[src/rtl/ball_game_ctrl.sv]
// ---------------------------------------------------------------------------
// ball_game_ctrl
// Per-frame game sequencer for the right-player board. Takes a ball handed
// over from the master board, moves it once per frame, judges paddle hits
// from camera pixels inside the ball box, keeps score and hands the ball
// back to the master.
//
// Ports
//   clk, reset_n        clock, asynchronous active-low reset
//   frame_tick          one-cycle pulse per frame (vblank start)
//   start               one-cycle game start/restart pulse
//   pixel_valid,
//   is_hit_area,
//   hit_pixel           per-pixel hit qualifiers from the camera path
//   ball_in_valid/_y/_dy_up   ball hand-over from master
//   ball_x, ball_y      ball top-left position
//   score               hits this game, saturating at MAX_SCORE
//   game_over, is_idle  decoded from the registered state
//   ball_out_valid/_y/_dy_up  ball hand-back to master (one-cycle pulse)
//   state_dbg           current FSM state encoding
//
// Handshake: ball_in_valid and ball_out_valid are single-cycle strobes with
// no back-pressure; the accompanying data is only meaningful in the cycle
// the strobe is high. ball_in_valid is accepted only in WAIT_BALL.
// ---------------------------------------------------------------------------
module ball_game_ctrl #(
    parameter int H_RES      = 640,
    parameter int V_RES      = 480,
    parameter int BALL_SIZE  = 20,
    parameter int BALL_SPEED = 4,
    parameter int HIT_THRESH = 64,
    parameter int MAX_SCORE  = 99
) (
    input  logic       clk,
    input  logic       reset_n,
    input  logic       frame_tick,
    input  logic       start,
    input  logic       pixel_valid,
    input  logic       is_hit_area,
    input  logic       hit_pixel,
    input  logic       ball_in_valid,
    input  logic [9:0] ball_in_y,
    input  logic       ball_in_dy_up,
    output logic [9:0] ball_x,
    output logic [9:0] ball_y,
    output logic [7:0] score,
    output logic       game_over,
    output logic       is_idle,
    output logic       ball_out_valid,
    output logic [9:0] ball_out_y,
    output logic       ball_out_dy_up,
    output logic [2:0] state_dbg
);

    typedef enum logic [2:0] {
        IDLE      = 3'd0,
        WAIT_BALL = 3'd1,
        PLAY_IN   = 3'd2,
        PLAY_OUT  = 3'd3,
        GAME_OVER = 3'd4
    } state_t;

    localparam logic [10:0] X_MAX   = 11'(H_RES - BALL_SIZE);
    localparam logic [10:0] Y_MAX   = 11'(V_RES - BALL_SIZE);
    localparam logic [10:0] SPEED   = 11'(BALL_SPEED);
    localparam logic [9:0]  Y_RESET = 10'(V_RES / 2 - BALL_SIZE / 2);
    localparam logic [15:0] THRESH  = 16'(HIT_THRESH);
    localparam logic [7:0]  SCORE_MAX = 8'(MAX_SCORE);

    state_t      state, state_n;
    logic [9:0]  ball_x_n, ball_y_n;
    logic        dy_up, dy_up_n;
    logic [7:0]  score_n;
    logic [15:0] hit_cnt, hit_cnt_n;
    logic        ball_out_valid_n;
    logic [9:0]  ball_out_y_n;
    logic        ball_out_dy_up_n;

    // 11-bit views so boundary sums never wrap.
    logic [10:0] x_ext, y_ext;
    logic [9:0]  y_step;
    logic        dy_step;
    logic        hit_qual;

    assign x_ext    = {1'b0, ball_x};
    assign y_ext    = {1'b0, ball_y};
    assign hit_qual = pixel_valid & is_hit_area & hit_pixel;

    // Vertical step applied on every in-play tick, including the tick that
    // scores a hit or misses.
    always_comb begin
        y_step  = ball_y;
        dy_step = dy_up;
        if (!dy_up) begin
            if (y_ext + SPEED >= Y_MAX) begin
                y_step  = Y_MAX[9:0];
                dy_step = 1'b1;
            end else begin
                y_step = 10'(y_ext + SPEED);
            end
        end else begin
            if (y_ext <= SPEED) begin
                y_step  = 10'd0;
                dy_step = 1'b0;
            end else begin
                y_step = 10'(y_ext - SPEED);
            end
        end
    end

    always_comb begin
        state_n          = state;
        ball_x_n         = ball_x;
        ball_y_n         = ball_y;
        dy_up_n          = dy_up;
        score_n          = score;
        ball_out_valid_n = 1'b0;
        ball_out_y_n     = ball_out_y;
        ball_out_dy_up_n = ball_out_dy_up;

        // Counter is cleared by the tick; a qualifying pixel on the tick
        // cycle is intentionally dropped.
        hit_cnt_n = hit_cnt;
        if (frame_tick) begin
            hit_cnt_n = 16'd0;
        end else if (hit_qual && hit_cnt != 16'hFFFF) begin
            hit_cnt_n = hit_cnt + 16'd1;
        end

        case (state)
            IDLE, GAME_OVER: begin
                if (start) begin
                    score_n = 8'd0;
                    state_n = WAIT_BALL;
                end
            end
            WAIT_BALL: begin
                if (ball_in_valid) begin
                    ball_x_n = 10'd0;
                    ball_y_n = ({1'b0, ball_in_y} > Y_MAX) ? Y_MAX[9:0] : ball_in_y;
                    dy_up_n  = ball_in_dy_up;
                    state_n  = PLAY_IN;
                end
            end
            PLAY_IN: begin
                if (frame_tick) begin
                    ball_y_n = y_step;
                    dy_up_n  = dy_step;
                    if (hit_cnt >= THRESH) begin
                        score_n = (score >= SCORE_MAX) ? SCORE_MAX : score + 8'd1;
                        state_n = PLAY_OUT;
                    end else if (x_ext + SPEED >= X_MAX) begin
                        ball_x_n = X_MAX[9:0];
                        state_n  = GAME_OVER;
                    end else begin
                        ball_x_n = 10'(x_ext + SPEED);
                    end
                end
            end
            PLAY_OUT: begin
                if (frame_tick) begin
                    ball_y_n = y_step;
                    dy_up_n  = dy_step;
                    if (x_ext <= SPEED) begin
                        ball_x_n         = 10'd0;
                        ball_out_valid_n = 1'b1;
                        ball_out_y_n     = y_step;
                        ball_out_dy_up_n = dy_step;
                        state_n          = WAIT_BALL;
                    end else begin
                        ball_x_n = 10'(x_ext - SPEED);
                    end
                end
            end
            default: state_n = IDLE;
        endcase
    end

    always_ff @(posedge clk or negedge reset_n) begin
        if (!reset_n) begin
            state          <= IDLE;
            ball_x         <= 10'd0;
            ball_y         <= Y_RESET;
            dy_up          <= 1'b0;
            score          <= 8'd0;
            hit_cnt        <= 16'd0;
            ball_out_valid <= 1'b0;
            ball_out_y     <= 10'd0;
            ball_out_dy_up <= 1'b0;
        end else begin
            state          <= state_n;
            ball_x         <= ball_x_n;
            ball_y         <= ball_y_n;
            dy_up          <= dy_up_n;
            score          <= score_n;
            hit_cnt        <= hit_cnt_n;
            ball_out_valid <= ball_out_valid_n;
            ball_out_y     <= ball_out_y_n;
            ball_out_dy_up <= ball_out_dy_up_n;
        end
    end

    assign is_idle   = (state == IDLE) || (state == WAIT_BALL);
    assign game_over = (state == GAME_OVER);
    assign state_dbg = state;

endmodule

[config.mk]
export PLATFORM = ihp-sg13g2
export DESIGN_NAME = ball_game_ctrl
export DESIGN_NICKNAME = d
export VERILOG_FILES = /design/src/rtl/ball_game_ctrl.sv
export SDC_FILE = /design/constraint.sdc
export NUM_CORES = 1
export LEC_CHECK = 0
export ABC_AREA = 1
export BUFFER_PORTS_ARGS = -buffer_cell sg13g2_buf_2
export CORE_ASPECT_RATIO = 1.4
export CORE_MARGIN = 18
export CORE_UTILIZATION = 57
export DETAILED_ROUTE_END_ITERATION = 16
export PLACE_DENSITY_LB_ADDON = 0.1
export SKIP_CTS_REPAIR_TIMING = 1
export SLEW_MARGIN = 40
export SYNTH_ARGS = -nofsm -noshare
export SYNTH_HDL_FRONTEND = slang
export SYNTH_SLANG_ARGS = --single-unit
[constraint.sdc]
create_clock -name clk -period 2.2 [get_ports clk]
set_input_delay 0.44 -clock clk [delete_from_list [all_inputs] [get_ports clk]]
set_output_delay 0.44 -clock clk [all_outputs]
set_load 0.05 [all_outputs]
==> results.cfg, run 1 <==
[global_routing]
grt_max_degree = 17
grtUsageTotal = 0.0959
antenna_found_initial = 0
grt_pass1_vias = 3344
grt_pass1_wl_um = 21400
grt.overflow.total = 0

[critical_path]
critPathLaunchType = flop
cp.required_ns = 2.41
cp-end-kind = flop
arrival_ns = 2.18
max_stage_delay_ns = 0.21
cp_max_fo = 8
critPathSlowestCell = dfrbpq_1
crit_chain = nand2_2, nor3_2, nand4_1, nor3_2, nand4_1, buf_2, nor3_2, nand3_1, nand2_2, buf_1, buf_1, nand3_1, nand2_2
worst_r2r_path_depth = 13
critPathKind = flop to flop

[die]
dieWidth_um = 126
nWellTaps = 0
rows = 33
initial_utilization = 0.579
die-area_um2 = 20500
core_um2 = 11200
io_pins = 64
fp.dieH_um = 162

[timing]
layout_min_cycle_time_ns = 1.97
fmax_ghz = 0.508
drv_fanout = 1
slew_headroom = 0.814
period_share = 0.895
setup_violations = 0
finClkSkew_ns = 0.00377
final_max_slew_viol_count = 0
finalHoldViolations = 0
worst_pin_slew_ns = 0.467

[drt]
first_pass_iters = 4
vias = 3498
drc = 0
drt_iter0_markers = 221
drt-total-wl_um = 13600
wire_per_inst_um = 23.0
ant_nets = 0
viasPerCell = 5.94

[logic_synthesis]
synth_seq_cells = 57
postSynthAreaPerCell_um2 = 13.1
synth_top_flop_cell = dfrbpq_1
syn-cell-area_um2 = 6480
synth_cells = 495
ys_seq_area_frac = 0.431
ys_types = 27
ys_warn_count = 1

[clocking]
clockBufferDepth = 2
clock-sinks = 57
cts_buffers = 17
cts_tree = built
clk_pin_slew_ns = 0.03
cts-root-buf = buf_4
cts_max_level = 4
insertion_delay_ns = 0.33

[layout]
final_area_um2 = 7510
final_common_cell = inv_1
n_antenna_cell = 0
final_cell_mix = inv_1, nand2_1, nor2_1
area_delta_synth_final_pct = 15.8
fillers = 593
drive_gt1_frac = 0.178
nNetsFinal = 603
regArea_um2 = 2790
multiInputGateArea_um2 = 3120

[min_path]
holdPathStages = 2
min_path_type = flop to flop

[pwr]
irDropWorstVdd_uv = 5710
power_uw = 4330
p_leak_uw = 0.270
powerDensity_nw_per_um2 = 577

[outcome]
violations = max-fanout violations
status = complete, but fails checks

[placement]
dp_hpwl_um = 10700
globalplace.congestion = 0.471
place_area_um2 = 7060
io_buffers = 60

[run]
drv_cap = 0
==> sequential cells by signal (all words and copies together), names as in the netlist <==
| register | cells |
|---|---|
| state_dbg | 3 |
| ball_out_y | 10 |
| ball_x | 8 |
| ball_out_valid | 1 |
| ball_y | 10 |
| hit_cnt | 16 |
| score | 7 |
| ball_out_dy_up | 1 |
| dy_up | 1 |
==> per-layer routing <==
metal / GRT usage / routed length [um]
Metal3: 0.122 / 5170
Metal5: 0 / 25
Metal2: 0.278 / 7780
Metal4: 0.00373 / 597
==> critical path, delay by kind of cell, from the launching register on <==
kind | cells | cell delay [ns]
buffers and inverters | 3 | 0.48
and+or+nand+nor | 10 | 1.15
DFF | 1 | 0.21
==> kinds of logic after synthesis <==
group,synth area share
buf+inv,0.0870
simple gates,0.314
flops,0.431
xor+xnor,0.0313
other cells,0.00112
compound gates,0.125
mux,0.0112
==> cells in the mapped netlist, drive strengths merged (4+ instances only) <==
cell     n  area [um^2]
xnor2   13          189
nor4     4         43.5
inv     75          408
nor2    65          472
mux2     4         72.6
dfrbpq  57         2790
buf     18          156
nand4   11          120
nand2   94          766
nand3   30          272
o21ai   42          381
a21oi   30          272
a22oi   12          130
nor3    24          240
nor2b    4         36.3
==> layout make-up <==
| class | count | share of cell area |
|---|---|---|
| Timing Repair Buffer | 86 | 0.0981 |
| Clock inverter | 7 | 0.00507 |
| Inverter | 75 | 0.0544 |
| Multi-Input combinational cell | 344 | 0.416 |
| Clock buffer | 17 | 0.0522 |
| Tie cell | 3 | 0.00290 |
| Sequential cell | 57 | 0.372 |
==> where the power goes <==
part | switching, uW | internal (uW)
clock | 319 | 556
sequential | 176 | 1730
combinational | 1100 | 457
total | 1590 | 2740
==> path summary, 6_finish.rpt <==
check / start / endpoint / slack, ns
worst max-delay path: hit_cnt[0]$_DFFE_PN0P_ / hit_cnt[5]$_DFFE_PN0P_ / 0.23
worst min-delay path: ball_out_y[0]$_DFFE_PN0P_ / ball_out_y[0]$_DFFE_PN0P_ / 0.31
worst max register to register: hit_cnt[0]$_DFFE_PN0P_ / hit_cnt[5]$_DFFE_PN0P_ / 0.23
worst min register to register: ball_out_y[0]$_DFFE_PN0P_ / ball_out_y[0]$_DFFE_PN0P_ / 0.31
max in group asynchronous: reset_n / ball_y[5]$_DFFE_PN1P_ / 1.31
min in group asynchronous: reset_n / score[5]$_DFFE_PN0P_ / 0.35
==> stage by stage <==
step	TNS [ns]	util	instances	setup WS, ns	hold slack (ns)
3_3_place_gp	0	0.631	563	0.294	0.294
6_report	0	0.671	589	0.232	0.309
3_5_place_dp	0	0.631	563	0.209	0.299
5_1_grt	-0.00586	0.671	589	-0.00376	0.324
4_1_cts	0	0.669	587	0.198	0.311
2_1_floorplan	0	-	497	0.228	0.273
Note: power is estimated with default switching activity, not from simulation.
==> run 2, diff against run 1 <==
Settings changed: CORE_UTILIZATION 57 to 60.
Clock period 2.2 ns to 2.3 ns, I/O delays scaled along.
==> results.cfg, run 2 (synthesis results as in run 1) <==
[outcome]
status = complete, but fails checks
violations = max-fanout violations

[layout]
n_antenna_cell = 0
final_common_cell = inv_1
nNetsFinal = 601
area_delta_synth_final_pct = 15.6
finalNonFillerCells = 587
reg_top3 = hit_cnt (16), ball_out_y (10), ball_y (10)
largest-register = hit_cnt
largest_reg_flops = 16
final_cell_mix = inv_1, nand2_1, nor2_1
drive_gt1_frac = 0.177

[critical_path]
path_depth = 13
critPathSlowestCell = buf_1
crit_buf_inv = 2
path_common_cell = nand2_2
cp-end-kind = flop
crit_family = simple AND/OR/NAND/NOR gates
cp_max_fo = 8
worst_r2r_path_depth = 13
arrival_ns = 2.19
critPathKind = flop to flop
reg2reg_to = hit_cnt[9]$_DFFE_PN0P_
cp.required_ns = 2.51
r2r_start = hit_cnt[0]$_DFFE_PN0P_
critPathLaunchType = flop
crit_chain = nand2_2, nor3_2, nand4_1, nor3_2, nand4_1, buf_4, nor3_2, nand3_1, nand2_2, nand2_2, buf_1, nand2_2, nand2_2
max_stage_delay_ns = 0.22
reg2reg_slack_ns = 0.32

[drt]
drt_iter0_markers = 290
drt-total-wl_um = 13200
vias = 3604
viasPerCell = 6.14
ant_nets = 0
first_pass_iters = 4
drc = 0
wire_per_inst_um = 22.4

[timing]
fin_ws_ns = 0.322
finalHoldViolations = 0
finClkSkew_ns = 0.00386
layout_min_cycle_time_ns = 1.98
slew_headroom = 0.784
drv_fanout = 1
tns_ns = 0
grt_setup_unrepaired = no
worst_pin_slew_ns = 0.542
fmax_ghz = 0.506
final_max_slew_viol_count = 0
period_share = 0.860
setup_violations = 0

[die]
io_pins = 64
core_um2 = 10600
nWellTaps = 0
rows = 32
initial_utilization = 0.614
die-area_um2 = 19700
dieWidth_um = 124
fp.dieH_um = 159

[placement]
place_inst = 562
dp_slack_ns = 0.311
globalplace.congestion = 0.488
dp_hpwl_um = 10300
io_buffers = 60

[clocking]
cts_buffers = 17
cts-root-buf = buf_4
insertion_delay_ns = 0.32
clk_pin_slew_ns = 0.03
cts_max_level = 4
cts_tree = built
clock-sinks = 57
clockBufferDepth = 2

[min_path]
holdPathStages = 2
hold_path_startpoint = ball_out_y[0]$_DFFE_PN0P_
hold_end = ball_out_y[0]$_DFFE_PN0P_
min_path_type = flop to flop

[global_routing]
grt_max_degree = 17
grt.overflow.total = 0
grt_pass1_wl_um = 21400
grtUsageTotal = 0.0948
grt_pass1_vias = 3369
antenna_found_initial = 0

[pwr]
power_uw = 4140
powerDensity_nw_per_um2 = 552
irDropWorstVdd_uv = 6090
p_leak_uw = 0.224

[run]
drv_cap = 0
run 2: cell count changes in the layout (fill, tap and decap cells not counted), sizes merged:
cell	delta
buf	-2
run 2: metal layers:
| layer | global-route usage | wire (um) |
|---|---|---|
| Metal2 | 0.265 | 7300 |
| Metal3 | 0.130 | 5170 |
| Metal4 | 0.000471 | 701 |
| Metal5 | 0 | 0 |
run 2: through the flow:
step | area [um^2] | util | hold slack [ns]
floorplan | 6500 | - | 0.273
global placement | 7050 | 0.668 | 0.293
detailed placement | 7050 | 0.668 | 0.295
CTS | 7480 | 0.708 | 0.306
global route | 7500 | 0.710 | 0.328
finish | 7500 | 0.710 | 0.306
run 2: area by class of cell:
type                       count  area (um^2)
clock inverter                 7         38.1
fill                         563         3070
clock buffer                  17          392
inverter                      75          408
multi-input combinational    344         3120
sequential                    57         2790
tie                            3         21.8
timing repair buffer          84          726
run 2: where the power goes:
| group | internal (uW) | total, uW | switching, uW |
|---|---|---|---|
| clock | 531 | 834 | 302 |
| combinational | 440 | 1490 | 1050 |
| sequential | 1650 | 1820 | 166 |
| total | 2620 | 4140 | 1510 |
run 2: how the worst max path moves through the flow:
stage	startpoint	to	slack (ns)
after floorplan	state_dbg[1]$_DFFE_PN0P_	ball_x[8]$_DFFE_PN0P_	0.33
after global placement	hit_cnt[0]$_DFFE_PN0P_	hit_cnt[11]$_DFFE_PN0P_	0.40
after detailed placement	hit_cnt[0]$_DFFE_PN0P_	hit_cnt[9]$_DFFE_PN0P_	0.31
after CTS	hit_cnt[0]$_DFFE_PN0P_	hit_cnt[9]$_DFFE_PN0P_	0.31
after global routing	hit_cnt[0]$_DFFE_PN0P_	hit_cnt[12]$_DFFE_PN0P_	0.06
final	hit_cnt[0]$_DFFE_PN0P_	hit_cnt[9]$_DFFE_PN0P_	0.32
run 2: tightest hold or removal path, stage by stage (launching register included):
cell	delay, ns
dfrbpq_1	0.17
nor2_1	0.06
a21oi_1	0.04
